==> src/rtl/multicycle_ctrl_fsm_pkg.sv <==
// rtl/multicycle_ctrl_fsm_pkg.sv - shared state, opcode and datapath-select encodings for the control FSM
package riscv_ctrl_pkg;

    typedef enum logic [3:0] {
        FETCH    = 4'd0,
        DECODE   = 4'd1,
        MEMADR   = 4'd2,
        MEMREAD  = 4'd3,
        MEMWB    = 4'd4,
        MEMWRITE = 4'd5,
        EXECR    = 4'd6,
        EXECI    = 4'd7,
        ALUWB    = 4'd8,
        BEQ      = 4'd9,
        JAL      = 4'd10,
        TRAP     = 4'd11
    } ctrl_state_e;

    localparam logic [6:0] OPC_LOAD   = 7'b0000011;
    localparam logic [6:0] OPC_STORE  = 7'b0100011;
    localparam logic [6:0] OPC_RTYPE  = 7'b0110011;
    localparam logic [6:0] OPC_ITYPE  = 7'b0010011;
    localparam logic [6:0] OPC_JAL    = 7'b1101111;
    localparam logic [6:0] OPC_BRANCH = 7'b1100011;

    localparam logic [1:0] ALUOP_ADD   = 2'b00;
    localparam logic [1:0] ALUOP_SUB   = 2'b01;
    localparam logic [1:0] ALUOP_FUNCT = 2'b10;

    localparam logic [1:0] ALU_SRC_A_PC    = 2'b00;
    localparam logic [1:0] ALU_SRC_A_OLDPC = 2'b01;
    localparam logic [1:0] ALU_SRC_A_RD1   = 2'b10;

    localparam logic [1:0] ALU_SRC_B_RD2  = 2'b00;
    localparam logic [1:0] ALU_SRC_B_IMM  = 2'b01;
    localparam logic [1:0] ALU_SRC_B_FOUR = 2'b10;

    localparam logic [1:0] RESULT_SRC_ALUOUT = 2'b00;
    localparam logic [1:0] RESULT_SRC_MEM    = 2'b01;
    localparam logic [1:0] RESULT_SRC_ALU    = 2'b10;

    // States that stall on the memory handshake and are covered by the timeout
    function automatic logic is_mem_wait(input ctrl_state_e s);
        return (s == FETCH) || (s == MEMREAD) || (s == MEMWRITE);
    endfunction

endpackage

==> src/rtl/multicycle_ctrl_fsm_if.sv <==
// rtl/multicycle_ctrl_fsm_if.sv - control bundle between the FSM and the datapath (optional instret under CTRL_RETIRE_CNT_EN)
interface multicycle_ctrl_fsm_if;
    logic [6:0]  opcode;
    logic        zero;
    logic        mem_ready;
    logic        pc_write;
    logic        ir_write;
    logic        adr_src;
    logic        mem_read;
    logic        mem_write;
    logic        reg_write;
    logic [1:0]  alu_src_a;
    logic [1:0]  alu_src_b;
    logic [1:0]  result_src;
    logic [1:0]  aluop;
    logic        trap;
    logic [3:0]  state_o;
`ifdef CTRL_RETIRE_CNT_EN
    logic [31:0] instret;
`endif

    modport master (
        input  opcode, zero, mem_ready,
        output pc_write, ir_write, adr_src, mem_read, mem_write, reg_write,
        output alu_src_a, alu_src_b, result_src, aluop, trap, state_o
`ifdef CTRL_RETIRE_CNT_EN
        , output instret
`endif
    );

    modport slave (
        output opcode, zero, mem_ready,
        input  pc_write, ir_write, adr_src, mem_read, mem_write, reg_write,
        input  alu_src_a, alu_src_b, result_src, aluop, trap, state_o
`ifdef CTRL_RETIRE_CNT_EN
        , input instret
`endif
    );
endinterface

==> src/rtl/multicycle_ctrl_fsm_timeout.sv <==
// rtl/multicycle_ctrl_fsm_timeout.sv - consecutive memory-wait counter with expiry flag
module ctrl_timeout_counter #(
    parameter int TIMEOUT_CYCLES = 16
) (
    input  logic clk,
    input  logic rst,
    input  logic wait_en,
    input  logic mem_ready,
    input  logic state_change,
    output logic expired
);
    localparam int CW = (TIMEOUT_CYCLES > 1) ? $clog2(TIMEOUT_CYCLES) : 1;

    logic [CW-1:0] count;

    // Count stalled cycles; any state change opens a fresh window
    always_ff @(posedge clk) begin
        if (rst || state_change) begin
            count <= '0;
        end else if (wait_en && !mem_ready) begin
            count <= count + 1'b1;
        end
    end

    // Expiry only on a stalled cycle, so a late mem_ready still wins; zero disables
    assign expired = (TIMEOUT_CYCLES != 0) && wait_en && !mem_ready
                     && (count == CW'(TIMEOUT_CYCLES - 1));
endmodule

==> src/rtl/multicycle_ctrl_fsm.sv <==
// rtl/multicycle_ctrl_fsm.sv - multicycle RV32I main control FSM (optional CTRL_RETIRE_CNT_EN retire counter)
module multicycle_ctrl_fsm
    import riscv_ctrl_pkg::*;
#(
    parameter int TIMEOUT_CYCLES = 16
) (
    input  logic                    clk,
    input  logic                    rst,
    multicycle_ctrl_fsm_if.master   ctrl
);
    ctrl_state_e state;
    ctrl_state_e next_state;
    logic        expired;
    logic        wait_en;
    logic        trap_q;

    assign wait_en = is_mem_wait(state);

    ctrl_timeout_counter #(
        .TIMEOUT_CYCLES (TIMEOUT_CYCLES)
    ) u_timeout (
        .clk          (clk),
        .rst          (rst),
        .wait_en      (wait_en),
        .mem_ready    (ctrl.mem_ready),
        .state_change (next_state != state),
        .expired      (expired)
    );

    // Next-state selection; reset overrides everything and returns to FETCH
    always_comb begin
        next_state = state;
        case (state)
            FETCH:    if (ctrl.mem_ready) next_state = DECODE;
                      else if (expired)   next_state = TRAP;
            DECODE: begin
                case (ctrl.opcode)
                    OPC_LOAD, OPC_STORE: next_state = MEMADR;
                    OPC_RTYPE:           next_state = EXECR;
                    OPC_ITYPE:           next_state = EXECI;
                    OPC_JAL:             next_state = JAL;
                    OPC_BRANCH:          next_state = BEQ;
                    default:             next_state = TRAP;
                endcase
            end
            MEMADR:   next_state = ctrl.opcode[5] ? MEMWRITE : MEMREAD;
            MEMREAD:  if (ctrl.mem_ready) next_state = MEMWB;
                      else if (expired)   next_state = TRAP;
            MEMWB:    next_state = FETCH;
            MEMWRITE: if (ctrl.mem_ready) next_state = FETCH;
                      else if (expired)   next_state = TRAP;
            EXECR:    next_state = ALUWB;
            EXECI:    next_state = ALUWB;
            ALUWB:    next_state = FETCH;
            BEQ:      next_state = FETCH;
            JAL:      next_state = ALUWB;
            TRAP:     next_state = TRAP;
            default:  next_state = TRAP;
        endcase
        if (rst) next_state = FETCH;
    end

    // State register and sticky trap flag
    always_ff @(posedge clk) begin
        if (rst) begin
            state  <= FETCH;
            trap_q <= 1'b0;
        end else begin
            state  <= next_state;
            if (next_state == TRAP) trap_q <= 1'b1;
        end
    end

    // Datapath controls decoded from state, with the FETCH/BEQ Mealy terms
    always_comb begin
        ctrl.pc_write   = 1'b0;
        ctrl.ir_write   = 1'b0;
        ctrl.adr_src    = 1'b0;
        ctrl.mem_read   = 1'b0;
        ctrl.mem_write  = 1'b0;
        ctrl.reg_write  = 1'b0;
        ctrl.alu_src_a  = ALU_SRC_A_PC;
        ctrl.alu_src_b  = ALU_SRC_B_RD2;
        ctrl.result_src = RESULT_SRC_ALUOUT;
        ctrl.aluop      = ALUOP_ADD;
        case (state)
            FETCH: begin
                ctrl.mem_read   = 1'b1;
                ctrl.alu_src_b  = ALU_SRC_B_FOUR;
                ctrl.result_src = RESULT_SRC_ALU;
                ctrl.ir_write   = ctrl.mem_ready;
                ctrl.pc_write   = ctrl.mem_ready;
            end
            DECODE: begin
                ctrl.alu_src_a = ALU_SRC_A_OLDPC;
                ctrl.alu_src_b = ALU_SRC_B_IMM;
            end
            MEMADR: begin
                ctrl.alu_src_a = ALU_SRC_A_RD1;
                ctrl.alu_src_b = ALU_SRC_B_IMM;
            end
            MEMREAD: begin
                ctrl.adr_src  = 1'b1;
                ctrl.mem_read = 1'b1;
            end
            MEMWB: begin
                ctrl.result_src = RESULT_SRC_MEM;
                ctrl.reg_write  = 1'b1;
            end
            MEMWRITE: begin
                ctrl.adr_src   = 1'b1;
                ctrl.mem_write = 1'b1;
            end
            EXECR: begin
                ctrl.alu_src_a = ALU_SRC_A_RD1;
                ctrl.aluop     = ALUOP_FUNCT;
            end
            EXECI: begin
                ctrl.alu_src_a = ALU_SRC_A_RD1;
                ctrl.alu_src_b = ALU_SRC_B_IMM;
                ctrl.aluop     = ALUOP_FUNCT;
            end
            ALUWB: ctrl.reg_write = 1'b1;
            BEQ: begin
                ctrl.alu_src_a = ALU_SRC_A_RD1;
                ctrl.aluop     = ALUOP_SUB;
                ctrl.pc_write  = ctrl.zero;
            end
            JAL: begin
                ctrl.alu_src_a = ALU_SRC_A_OLDPC;
                ctrl.alu_src_b = ALU_SRC_B_FOUR;
                ctrl.pc_write  = 1'b1;
            end
            default: ;
        endcase
        if (rst) begin
            ctrl.pc_write  = 1'b0;
            ctrl.ir_write  = 1'b0;
            ctrl.mem_read  = 1'b0;
            ctrl.mem_write = 1'b0;
            ctrl.reg_write = 1'b0;
        end
    end

    assign ctrl.trap    = trap_q;
    assign ctrl.state_o = state;

`ifdef CTRL_RETIRE_CNT_EN
    logic [31:0] instret_q;

    // One retire per completed instruction, counted on the final step back to FETCH
    always_ff @(posedge clk) begin
        if (rst) begin
            instret_q <= 32'd0;
        end else if (next_state == FETCH &&
                     (state == MEMWB || state == MEMWRITE || state == ALUWB || state == BEQ)) begin
            instret_q <= instret_q + 32'd1;
        end
    end

    assign ctrl.instret = instret_q;
`endif
endmodule

==> src/flat_wrapper.sv <==
// flat-port wrapper written by rule: the top's interface ports become plain ports
module multicycle_ctrl_fsm_flat import riscv_ctrl_pkg::*;
#(
    parameter int TIMEOUT_CYCLES = 16
)
  (clk, rst, ctrl_opcode, ctrl_zero, ctrl_mem_ready, ctrl_pc_write, ctrl_ir_write, ctrl_adr_src, ctrl_mem_read, ctrl_mem_write, ctrl_reg_write, ctrl_alu_src_a, ctrl_alu_src_b, ctrl_result_src, ctrl_aluop, ctrl_trap, ctrl_state_o);
  multicycle_ctrl_fsm_if ctrl_i ();
  input  logic clk;
  input  logic rst;
  input wire logic [$bits(ctrl_i.opcode)-1:0] ctrl_opcode;
  input wire logic [$bits(ctrl_i.zero)-1:0] ctrl_zero;
  input wire logic [$bits(ctrl_i.mem_ready)-1:0] ctrl_mem_ready;
  output wire logic [$bits(ctrl_i.pc_write)-1:0] ctrl_pc_write;
  output wire logic [$bits(ctrl_i.ir_write)-1:0] ctrl_ir_write;
  output wire logic [$bits(ctrl_i.adr_src)-1:0] ctrl_adr_src;
  output wire logic [$bits(ctrl_i.mem_read)-1:0] ctrl_mem_read;
  output wire logic [$bits(ctrl_i.mem_write)-1:0] ctrl_mem_write;
  output wire logic [$bits(ctrl_i.reg_write)-1:0] ctrl_reg_write;
  output wire logic [$bits(ctrl_i.alu_src_a)-1:0] ctrl_alu_src_a;
  output wire logic [$bits(ctrl_i.alu_src_b)-1:0] ctrl_alu_src_b;
  output wire logic [$bits(ctrl_i.result_src)-1:0] ctrl_result_src;
  output wire logic [$bits(ctrl_i.aluop)-1:0] ctrl_aluop;
  output wire logic [$bits(ctrl_i.trap)-1:0] ctrl_trap;
  output wire logic [$bits(ctrl_i.state_o)-1:0] ctrl_state_o;
  assign ctrl_i.opcode = ctrl_opcode;
  assign ctrl_i.zero = ctrl_zero;
  assign ctrl_i.mem_ready = ctrl_mem_ready;
  assign ctrl_pc_write = ctrl_i.pc_write;
  assign ctrl_ir_write = ctrl_i.ir_write;
  assign ctrl_adr_src = ctrl_i.adr_src;
  assign ctrl_mem_read = ctrl_i.mem_read;
  assign ctrl_mem_write = ctrl_i.mem_write;
  assign ctrl_reg_write = ctrl_i.reg_write;
  assign ctrl_alu_src_a = ctrl_i.alu_src_a;
  assign ctrl_alu_src_b = ctrl_i.alu_src_b;
  assign ctrl_result_src = ctrl_i.result_src;
  assign ctrl_aluop = ctrl_i.aluop;
  assign ctrl_trap = ctrl_i.trap;
  assign ctrl_state_o = ctrl_i.state_o;
  multicycle_ctrl_fsm #(.TIMEOUT_CYCLES(TIMEOUT_CYCLES)) u_core (.clk(clk), .rst(rst), .ctrl(ctrl_i));
endmodule
==> config.mk <==
export PLATFORM = ihp-sg13g2
export DESIGN_NAME = multicycle_ctrl_fsm_flat
export DESIGN_NICKNAME = d
export VERILOG_FILES = /design/src/rtl/multicycle_ctrl_fsm_pkg.sv /design/src/rtl/multicycle_ctrl_fsm_if.sv /design/src/rtl/multicycle_ctrl_fsm_timeout.sv /design/src/rtl/multicycle_ctrl_fsm.sv /design/src/flat_wrapper.sv
export SDC_FILE = /design/constraint.sdc
export NUM_CORES = 1
export LEC_CHECK = 0
export BUFFER_PORTS_ARGS = -buffer_cell sg13g2_buf_2
export CAP_MARGIN = 40
export CELL_PAD_IN_SITES_DETAIL_PLACEMENT = 1
export CELL_PAD_IN_SITES_GLOBAL_PLACEMENT = 1
export CORE_MARGIN = 25
export CORE_UTILIZATION = 43
export DETAILED_ROUTE_END_ITERATION = 16
export GPL_ROUTABILITY_DRIVEN = 0
export PLACE_DENSITY = 0.95
export SYNTH_ARGS = -nofsm -noshare
export SYNTH_HDL_FRONTEND = slang
export SYNTH_SLANG_ARGS = --single-unit
==> constraint.sdc <==
create_clock -name clk -period 3.5 [get_ports clk]
set_clock_uncertainty 0.2 [all_clocks]
set_input_delay 0.7 -clock clk [delete_from_list [all_inputs] [get_ports clk]]
set_output_delay 0.7 -clock clk [all_outputs]
set_load 0.01 [all_outputs]
==> flow_summary.yaml, run 1 <==
status:
  status: "finished clean"
clocking:
  post-cts-setup-buffer-count: 0
  post_cts_resized: 0
  ctsHoldBuffers: 0
  htree_levels: 1
  clk_pin_slew_ns: 0.05
  cts_sinks: 9
  clk_latency_ns: 0.16
  clock_path_buffers: 2
  numCtsBuffers: 3
  cts_root_buf: "buf_2"
  cts_tree: "built"
placed_design:
  io_buffers: 29
  dp.cells: 183
  place_ws_ns: 1.29
  dp_hpwl_um: 4480
  place_area_um2: 2070
sta:
  drv_fanout: 0
  grt_setup_unrepaired: "no"
  setup_slack_ns: 1.27
  period_needed_ns: 2.23
  max_slew_margin_pct: 86.1
  setup_viol_count_final: 0
  max_freq_mhz: 449
  min_period_over_period_pct: 63.6
  slew_viol_final: 0
  timing.setup.tns_ns: 0
  worst_pin_slew_ns: 0.348
  final_hold_viol_count: 0
die:
  fp.dieH_um: 114
  fp.coreArea_um2: 3860
  die_w_um: 114
  io_pins: 30
  rows: 16
  die_area_um2: 13100
  initial_core_util_pct: 46.1
  nWellTaps: 0
synthesis:
  synth_area_leader_cell: "dfrbpq_1"
  synth_flop_cell: "dfrbpq_1"
  syn_inst: 144
  yosysSeqAreaShare_pct: 24.7
  synth_cell_types: 31
  postSynthAreaPerCell_um2: 12.4
  ys_ff_latch: 9
  ys_top_cells_by_area: "dfrbpq_1 (25%), nor2_1 (6.1%), a21oi_1 (5.1%)"
  netlist_area_um2: 1780
  synth_top_area_share_pct: 24.7
  yosys_warnings: 1
layout:
  fill_cells: 317
  multi_input_area_um2: 1190
  nNetsFinal: 199
  diodes: 0
  seqCellArea_um2: 441
  layout.cells.non_filler: 187
  drive_above_1_share_pct: 20.3
  syn2layout_area_growth_pct: 18.2
  final_area_um2: 2110
global_route:
  grt_max_degree: 9
  grt_pass1_wl_um: 8270
  antenna_found_initial: 0
  grt_pass1_vias: 1241
  grt_overflow: 0
  track_usage_pct: 5.74
critical_path:
  r2r_setup_slack_ns: 1.45
  path_cells: "buf_2 -> inv_1 -> nand3_1 -> nor3_1 -> or2_1 -> buf_2"
  crit_arrival_ns: 1.33
  cp-end-kind: "output pin"
  crit_type: "input pin to output pin"
  r2r_end: "u_core.u_timeout.count[1]"
  required_ns: 2.60
  cp_slowest_cell: "nor3_1"
  r2r_cells: 9
  start_kind: "input pin"
  max_stage_delay_ns: 0.15
  r2r-start: "u_core.ctrl.state_o[1]"
  crit_top_cell: "buf_2"
  cp_max_fo: 5
drt:
  num_vias: 1219
  drt-initial-drc-count: 160
  ant_nets: 0
  dr.pass1.iters: 4
  viasPerCell: 6.52
  dr_wl_metal3_um: 2120
  wl_per_cell_um: 28.0
  wl_metal4_um: 117
  drc: 0
  drt_wl_total_um: 5240
  wl_metal2_um: 3010
hold_path:
  min_to: "u_core.ctrl.trap"
  hold-path-cell-count: 2
  hp-class: "register to register"
  hold_path.startpoint: "u_core.ctrl.trap"
pwr:
  power_per_cell_area_nw_per_um2: 299
  max-vdd-ir-drop_uv: 1140
  leakage_nw: 94.3
run:
  drv_cap: 0
power breakdown:
group	internal, mW	switching [mW]
Combinational	0.154	0.249
Sequential	0.169	0.0178
Clock	0.0179	0.0215
Total	0.341	0.289
state kept, by name, indices dropped and copies added (netlist names):
name                    count
u_core.ctrl.trap            1
u_core.u_timeout.count      4
u_core.ctrl.state_o         4
cells in the final DEF (no fill, tap or decap), types with 4 or more instances in the layout:
master	Yosys	layout
buf_1	3	10
and2_1	5	5
buf_2	2	32
nor2b_1	7	7
tiehi	1	9
a21oi_1	10	10
nor4_1	5	5
and4_1	5	5
xnor2_1	4	4
a221oi_1	5	5
nand3_1	7	7
or2_1	4	4
nor3_1	9	9
nor2_1	15	15
o21ai_1	9	9
nand2_1	10	10
dfrbpq_1	9	9
inv_1	6	7
worst max-delay path: cells and delay by family:
| family | cells | cell delay, ns |
|---|---|---|
| simple gates | 3 | 0.40 |
| buf+inv | 3 | 0.22 |
metal layers:
layer   global-route usage [%]  part of all wire [%]  up-vias
Metal4                       0                   2.2        0
Metal1                       -                     -      596
Metal5                       0                     0        -
Metal2                    15.7                    57      597
Metal3                    8.16                    40       26
how the worst max path moves through the flow:
stage                     from             to  cells past startpoint
final                      rst  ctrl_pc_write                      6
after global routing       rst  ctrl_pc_write                      6
after CTS                  rst  ctrl_pc_write                      6
after detailed placement   rst  ctrl_pc_write                      6
after global placement     rst  ctrl_pc_write                      6
after floorplan            rst  ctrl_pc_write                      5
logic make-up after synthesis:
kind of cell | count (synthesis) | share of synthesized area, %
AOI/OAI and AO/OA | 30 | 17.7
xor gates and xnor gates | 5 | 4.07
buffers and inverters | 15 | 7.94
DFF | 9 | 24.7
other | 1 | 0.407
and+or+nand+nor | 84 | 45.1
layout make-up:
class                   instances  area share [%]
multi-input cells             119            56.6
tie cells                       9            3.10
flip-flops and latches          9            20.9
clock buffers                   3            1.29
repair buffers                 39            15.9
inverters                       7            1.89
clock inverters                 1           0.258
synthesized netlist by cell type (2+ instances only):
cell	number
nor2_1	15
a21oi_1	10
nand2_1	10
dfrbpq_1	9
nor3_1	9
o21ai_1	9
nand3_1	7
nor2b_1	7
inv_1	6
a221oi_1	5
and2_1	5
and4_1	5
nor4_1	5
or2_1	4
xnor2_1	4
a21o_1	3
a22oi_1	3
buf_1	3
nand2b_1	3
nand3b_1	3
nand4_1	3
nor2_2	3
or3_1	3
buf_2	2
buf_8	2
through the flow:
stage	utilization (%)	total power, mW	hold WS [ns]
detailed placement	53.7	0.588	0.0923
global placement	53.7	0.569	0.102
global route	54.6	0.679	0.138
CTS	54.6	0.628	0.108
finish	54.6	0.630	0.104
floorplan	-	0.460	0.0949
No activity file was read; power rests on OpenSTA's default activity.
==> run 2, diff against run 1 <==
--- a/config.mk
+++ b/config.mk
@@ -10,10 +10,10 @@
 export CELL_PAD_IN_SITES_DETAIL_PLACEMENT = 1
 export CELL_PAD_IN_SITES_GLOBAL_PLACEMENT = 1
 export CORE_MARGIN = 25
-export CORE_UTILIZATION = 43
+export CORE_UTILIZATION = 40
 export DETAILED_ROUTE_END_ITERATION = 16
 export GPL_ROUTABILITY_DRIVEN = 0
-export PLACE_DENSITY = 0.95
+export PLACE_DENSITY = 0.91
 export SYNTH_ARGS = -nofsm -noshare
 export SYNTH_HDL_FRONTEND = slang
 export SYNTH_SLANG_ARGS = --single-unit
==> constraint.sdc (replaced) <==
create_clock -name clk -period 2.3 [get_ports clk]
set_clock_uncertainty 0.2 [all_clocks]
set_input_delay 0.46 -clock clk [delete_from_list [all_inputs] [get_ports clk]]
set_output_delay 0.46 -clock clk [all_outputs]
set_load 0.01 [all_outputs]
==> run 2 against run 1 <==
  * Setup slack lost 0.85 ns
  * Power is 50% higher
  * Global-route usage decreased by 0.71 points
  * Critical endpoint unchanged
  * Worst hold slack gained 0.0091 ns
  * Register-to-register slack worse by 0.96 ns
  * Die area up 4.2%
==> flow_summary.yaml, run 2 (synthesis results as in run 1) <==
pwr:
  internal_power_mw: 0.520
  seqPwrFrac_pct: 31.0
  power_per_cell_area_nw_per_um2: 448
  leakage_nw: 117
  p_sw_share_pct: 45.0
  power_frac_clock_pct: 6.7
  power.switching_mw: 0.425
  power_frac_comb_pct: 62.3
  max-vdd-ir-drop_uv: 2080
clocking:
  cts_root_buf: "buf_2"
  numCtsBuffers: 3
  cts_tree: "built"
  clk_pin_slew_ns: 0.06
  cts_sinks: 9
  post-cts-setup-buffer-count: 0
  clock_path_buffers: 2
  htree_levels: 1
  clk_latency_ns: 0.17
  ctsHoldBuffers: 0
  post_cts_resized: 0
global_route:
  track_usage_pct: 5.03
  antenna_found_initial: 0
  grt_max_degree: 9
  grt_overflow: 0
  grt_pass1_vias: 1199
  grt_pass1_wl_um: 7820
critical_path:
  crit_buf_inv: 3
  r2r_setup_slack_ns: 0.49
  cp-startpoint: "u_core.ctrl.state_o[0]"
  cp_slowest_cell: "dfrbpq_1"
  max_stage_delay_ns: 0.31
  cp_top_family: "buffers and inverters"
  crit_type: "register to output pin"
  cp-end-kind: "output pin"
  r2r_cells: 7
  crit_arrival_ns: 1.22
  path_cells: "inv_2 -> buf_1 -> nor2_1 -> a21oi_1 -> nor3_1 -> or2_1 -> buf_2"
  crit_cells: 7
  r2r_end: "u_core.u_timeout.count[0]"
  r2r-start: "u_core.ctrl.state_o[2]"
  start_kind: "register"
  required_ns: 1.64
  cp-endpoint: "ctrl_pc_write"
  cp_max_fo: 7
drt:
  wl_per_cell_um: 27.1
  viasPerCell: 6.29
  drt_wl_total_um: 5070
  ant_nets: 0
  dr.pass1.iters: 4
  wl_metal2_um: 2800
  dr_wl_metal3_um: 2110
  wl_metal4_um: 156
  drt-initial-drc-count: 71
  drc: 0
  num_vias: 1177
sta:
  drv_fanout: 0
  max_slew_margin_pct: 86.2
  period_needed_ns: 1.88
  max_freq_mhz: 533
  timing.setup.tns_ns: 0
  grt_setup_unrepaired: "no"
  final_hold_viol_count: 0
  setup_viol_count_final: 0
  slew_viol_final: 0
  min_period_over_period_pct: 81.6
  worst_pin_slew_ns: 0.345
layout:
  syn2layout_area_growth_pct: 18.3
  drive_above_1_share_pct: 20.9
  final_common_cell: "buf_2"
  diodes: 0
  final_area_um2: 2110
  nNetsFinal: 199
  layout.cells.non_filler: 187
  final_cell_mix: "buf_2 (33), nor2_1 (15), nand2_1 (10), a21oi_1 (10)"
status:
  status: "finished clean"
run:
  drv_cap: 0
die:
  fp.coreArea_um2: 4260
  nWellTaps: 0
  die_w_um: 117
  io_pins: 30
  initial_core_util_pct: 41.9
  die_area_um2: 13600
  rows: 17
  fp.dieH_um: 117
placed_design:
  place_area_um2: 2080
  dp_hpwl_um: 4230
  dp.cells: 183
  io_buffers: 29
hold_path:
  hp-class: "register to register"
  hold_path.startpoint: "u_core.ctrl.trap"
run 2: cell type report:
class | instances | area, um2
clock buffers | 3 | 27.2
clock inverters | 1 | 5.44
fillers | 351 | 2150
inverters | 7 | 39.9
multi-input cells | 119 | 1190
flip-flops and latches | 9 | 441
tie cells | 9 | 65.3
repair buffers | 39 | 337
run 2: through the flow:
stage                     total power, mW  hold WS, ns  setup slack [ns]  utilization [%]
after floorplan                     0.700       0.0949             0.553                -
after global placement              0.861       0.0852             0.515             48.8
after detailed placement            0.887        0.103             0.486             48.8
after CTS                           0.950        0.121             0.433             49.5
after global routing                 1.02        0.139             0.326             49.5
final                               0.945        0.113             0.423             49.5
run 2: layer usage:
layer / track usage, % / part of all wire [%]
Metal2: 13.2 / 55
Metal3: 7.25 / 42
Metal5: 0 / 0
Metal4: 0.406 / 3.1
run 2: power groups by stage:
stage | combinational (mW) | sequential (mW) | clock [mW]
finish | 0.589 | 0.293 | 0.0631
floorplan | 0.416 | 0.284 | 0
global placement | 0.568 | 0.294 | 0
global route | 0.656 | 0.297 | 0.0712
detailed placement | 0.590 | 0.296 | 0
CTS | 0.593 | 0.293 | 0.0644
run 2: how the worst min path moves through the flow:
stage                            end  cells past startpoint
floorplan           u_core.ctrl.trap                      2
global placement    u_core.ctrl.trap                      2
detailed placement  u_core.ctrl.trap                      2
CTS                 u_core.ctrl.trap                      2
global route        u_core.ctrl.trap                      2
finish              u_core.ctrl.trap                      2
run 2: tightest hold or removal path, delay by kind of cell, from the launching register on:
family | cells | cell delay (ns)
buffers and inverters | 1 | 0.04
DFF | 1 | 0.19
AOI/OAI and AO/OA | 1 | 0.05
==> run 3, diff against run 2 <==
--- a/config.mk
+++ b/config.mk
@@ -5,15 +5,16 @@
 export SDC_FILE = /design/constraint.sdc
 export NUM_CORES = 1
 export LEC_CHECK = 0
+export ABC_AREA = 1
 export BUFFER_PORTS_ARGS = -buffer_cell sg13g2_buf_2
 export CAP_MARGIN = 40
 export CELL_PAD_IN_SITES_DETAIL_PLACEMENT = 1
 export CELL_PAD_IN_SITES_GLOBAL_PLACEMENT = 1
 export CORE_MARGIN = 25
-export CORE_UTILIZATION = 40
+export CORE_UTILIZATION = 33
 export DETAILED_ROUTE_END_ITERATION = 16
 export GPL_ROUTABILITY_DRIVEN = 0
-export PLACE_DENSITY = 0.91
+export PLACE_DENSITY = 0.85
 export SYNTH_ARGS = -nofsm -noshare
 export SYNTH_HDL_FRONTEND = slang
 export SYNTH_SLANG_ARGS = --single-unit
==> constraint.sdc (replaced) <==
create_clock -name clk -period 1.5 [get_ports clk]
set_clock_uncertainty 0.2 [all_clocks]
set_input_delay 0.3 -clock clk [delete_from_list [all_inputs] [get_ports clk]]
set_output_delay 0.3 -clock clk [all_outputs]
set_load 0.01 [all_outputs]
==> run 3 against run 2 <==
  * The flow now finishes with violations (setup timing)
  * First-iteration DRC count grew 110%
  * Sequential share of layout area shrank 2.2 points
  * Flip-flop and latch count unchanged
  * Via count is 14% higher
  * Synthesized cell count grew 3.5%
  * Routed wire length grew 17%
  * Worst hold slack better by 0.018 ns
  * Register-to-register slack lost 0.58 ns
  * Critical path depth increased by 5
  * Core utilization is 5.2 points higher
  * Highest routed layer unchanged
  * Critical path type is now register to register
==> flow_summary.yaml, run 3 <==
status:
  status: "finished with violations"
  violations: "setup timing"
critical_path:
  path_cells: "nor2_2 -> buf_1 -> nand2_2 -> nand2_1 -> nand3_1 -> buf_1 -> buf_1 -> nand3_1 -> buf_1 -> buf_1 -> nand3_1 -> o21ai_1"
  max_stage_delay_ns: 0.22
  cp_max_fo: 7
  cp_slowest_cell: "dfrbpq_2"
  cp-startpoint: "u_core.ctrl.state_o[3]"
  required_ns: 1.33
  cp_top_family: "simple AND/OR/NAND/NOR gates"
  crit_top_cell: "buf_1"
  crit_buf_inv: 5
  r2r-start: "u_core.ctrl.state_o[3]"
  cp-end-kind: "register"
  crit_arrival_ns: 1.42
  crit_type: "register to register"
  start_kind: "register"
sta:
  max_slew_margin_pct: 91.5
  setup_slack_ns: -0.0883
  period_needed_ns: 1.59
  whs_ns: 0.131
  worst_pin_slew_ns: 0.214
  setup_viol_count_final: 10
  final_hold_viol_count: 0
  max_freq_mhz: 630
  grt_setup_unrepaired: "yes"
  slew_viol_final: 0
  min_period_over_period_pct: 106
  drv_fanout: 0
synthesis:
  synth_mux_area_share_pct: 0
  ys_ff_latch: 9
  synth_compound_area_share_pct: 7.08
  yosys.area_share.simple_pct: 52.3
  synth_top_area_share_pct: 28.2
  postSynthAreaPerCell_um2: 10.5
  synth_comb_area_leader: "simple AND/OR/NAND/NOR gates"
  synthXorXnorAreaFrac_pct: 3.72
  syn_inst: 149
  synth_cell_types: 19
  yosysSeqAreaShare_pct: 28.2
  synth_area_leader_cell: "dfrbpq_1"
  netlist_area_um2: 1560
  synth_common_cells: "nand2_1 (38), nor2_1 (23), inv_1 (21)"
  yosysMostFrequentCell: "nand2_1"
  ys_top_cells_by_area: "dfrbpq_1 (28%), nand2_1 (18%), nand3_1 (12%)"
  yosys_warnings: 1
  synth_flop_cell: "dfrbpq_1"
pwr:
  finalPower_mw: 1.68
  power_per_cell_area_nw_per_um2: 701
  max-vdd-ir-drop_uv: 6980
  leakage_nw: 103
clocking:
  clock_path_buffers: 2
  clk_latency_ns: 0.16
  cts_tree: "built"
  htree_levels: 1
  cts_sinks: 9
  numCtsBuffers: 3
  cts_root_buf: "buf_2"
  clk_pin_slew_ns: 0.06
die:
  die_area_um2: 14100
  fp.dieH_um: 119
  rows: 17
  fp.coreArea_um2: 4380
  initial_core_util_pct: 35.7
  nWellTaps: 0
  die_w_um: 119
  io_pins: 30
drt:
  drt_wl_total_um: 5940
  wl_per_cell_um: 25.1
  drt-initial-drc-count: 147
  viasPerCell: 5.65
  num_vias: 1340
  ant_nets: 0
  wl_metal2_um: 3290
  dr_wl_metal3_um: 2450
  dr.pass1.iters: 4
  wl_metal4_um: 202
  drc: 0
placed_design:
  dp.cells: 210
  dp_hpwl_um: 4130
  io_buffers: 29
  place_ws_ns: -0.122
layout:
  seqCellArea_um2: 448
  syn2layout_area_growth_pct: 53.5
  fill_cells: 372
  final_common_cell: "buf_1"
  nNetsFinal: 249
  final_cell_mix: "buf_1 (41), buf_2 (37), nand2_1 (27)"
  diodes: 0
  multi_input_area_um2: 1090
  layout.cells.non_filler: 237
  drive_above_1_share_pct: 33.3
global_route:
  grt_max_degree: 9
  grt_overflow: 0
  grt_pass1_wl_um: 8040
  antenna_found_initial: 0
  track_usage_pct: 5.00
  grt_pass1_vias: 1258
run:
  drv_cap: 0
hold_path:
  hold_path.startpoint: "u_core.ctrl.trap"
  hp-class: "register to register"
[run 3: cell types whose count changed after synthesis, sizes merged, moves of 5 or more]
cell and change:
nand2 +32, inv +16, nand3 +13, buf -8, nor2 +8, o21ai -8, nor4 -6, a221oi -5
and4 -5
[run 3: metrics by stage]
step | area, um2 | utilization [%] | TNS, ns
2_1_floorplan | 1620 | - | 0
3_3_place_gp | 2060 | 47.0 | 0
3_5_place_dp | 2060 | 47.0 | -0.413
4_1_cts | 2190 | 50.0 | -0.0163
5_1_grt | 2400 | 54.8 | -1.87
6_report | 2400 | 54.8 | -0.498
[run 3: final cells by class]
class                   count  share of cell area, %
multi-input cells         116                   45.2
inverters                  23                   5.75
repair buffers             76                   26.2
tie cells                   9                   2.72
clock buffers               3                   1.13
clock inverters             1                  0.227
flip-flops and latches      9                   18.7
[run 3: worst min-delay path: cells and delay by family, from the launching register on]
kind,cells,cell delay [ns]
buf+inv,1,0.04
compound gates,1,0.07
flops,1,0.19
[run 3: path summary, 6_finish.rpt]
kind                                    endpoint  slack, ns  cells after the start
worst max-delay path            u_core.ctrl.trap      -0.09                     12
worst min-delay path            u_core.ctrl.trap       0.13                      2
worst max register to register  u_core.ctrl.trap      -0.09                     12
worst min register to register  u_core.ctrl.trap       0.13                      2
[run 3: metal layers]
metal	vias up	share of wire, %	GRT usage (%)
Metal5	-	0	0
Metal4	0	3.4	0
Metal3	46	41	7.86
Metal2	653	55	12.7
Metal1	641	-	-
[run 3: cell families after synthesis]
group | count (synthesis)
compound gates | 12
xor+xnor | 4
buf+inv | 23
flops | 9
other cells | 1
simple gates | 100
[run 3: report_power, final]
| group | switching, mW | internal [mW] |
|---|---|---|
| Clock | 0.0533 | 0.0418 |
| Combinational | 0.665 | 0.474 |
| Sequential | 0.0449 | 0.402 |
| Total | 0.763 | 0.918 |
[run 3: what timing repair did]
action,in CTS,in global routing
resized for setup,11,24
gates cloned,0,0
pin swaps,8,21
hold endpoints to repair,0,0
setup buffers,8,17
hold buffers,0,0
endpoints found under the setup margin,11,13
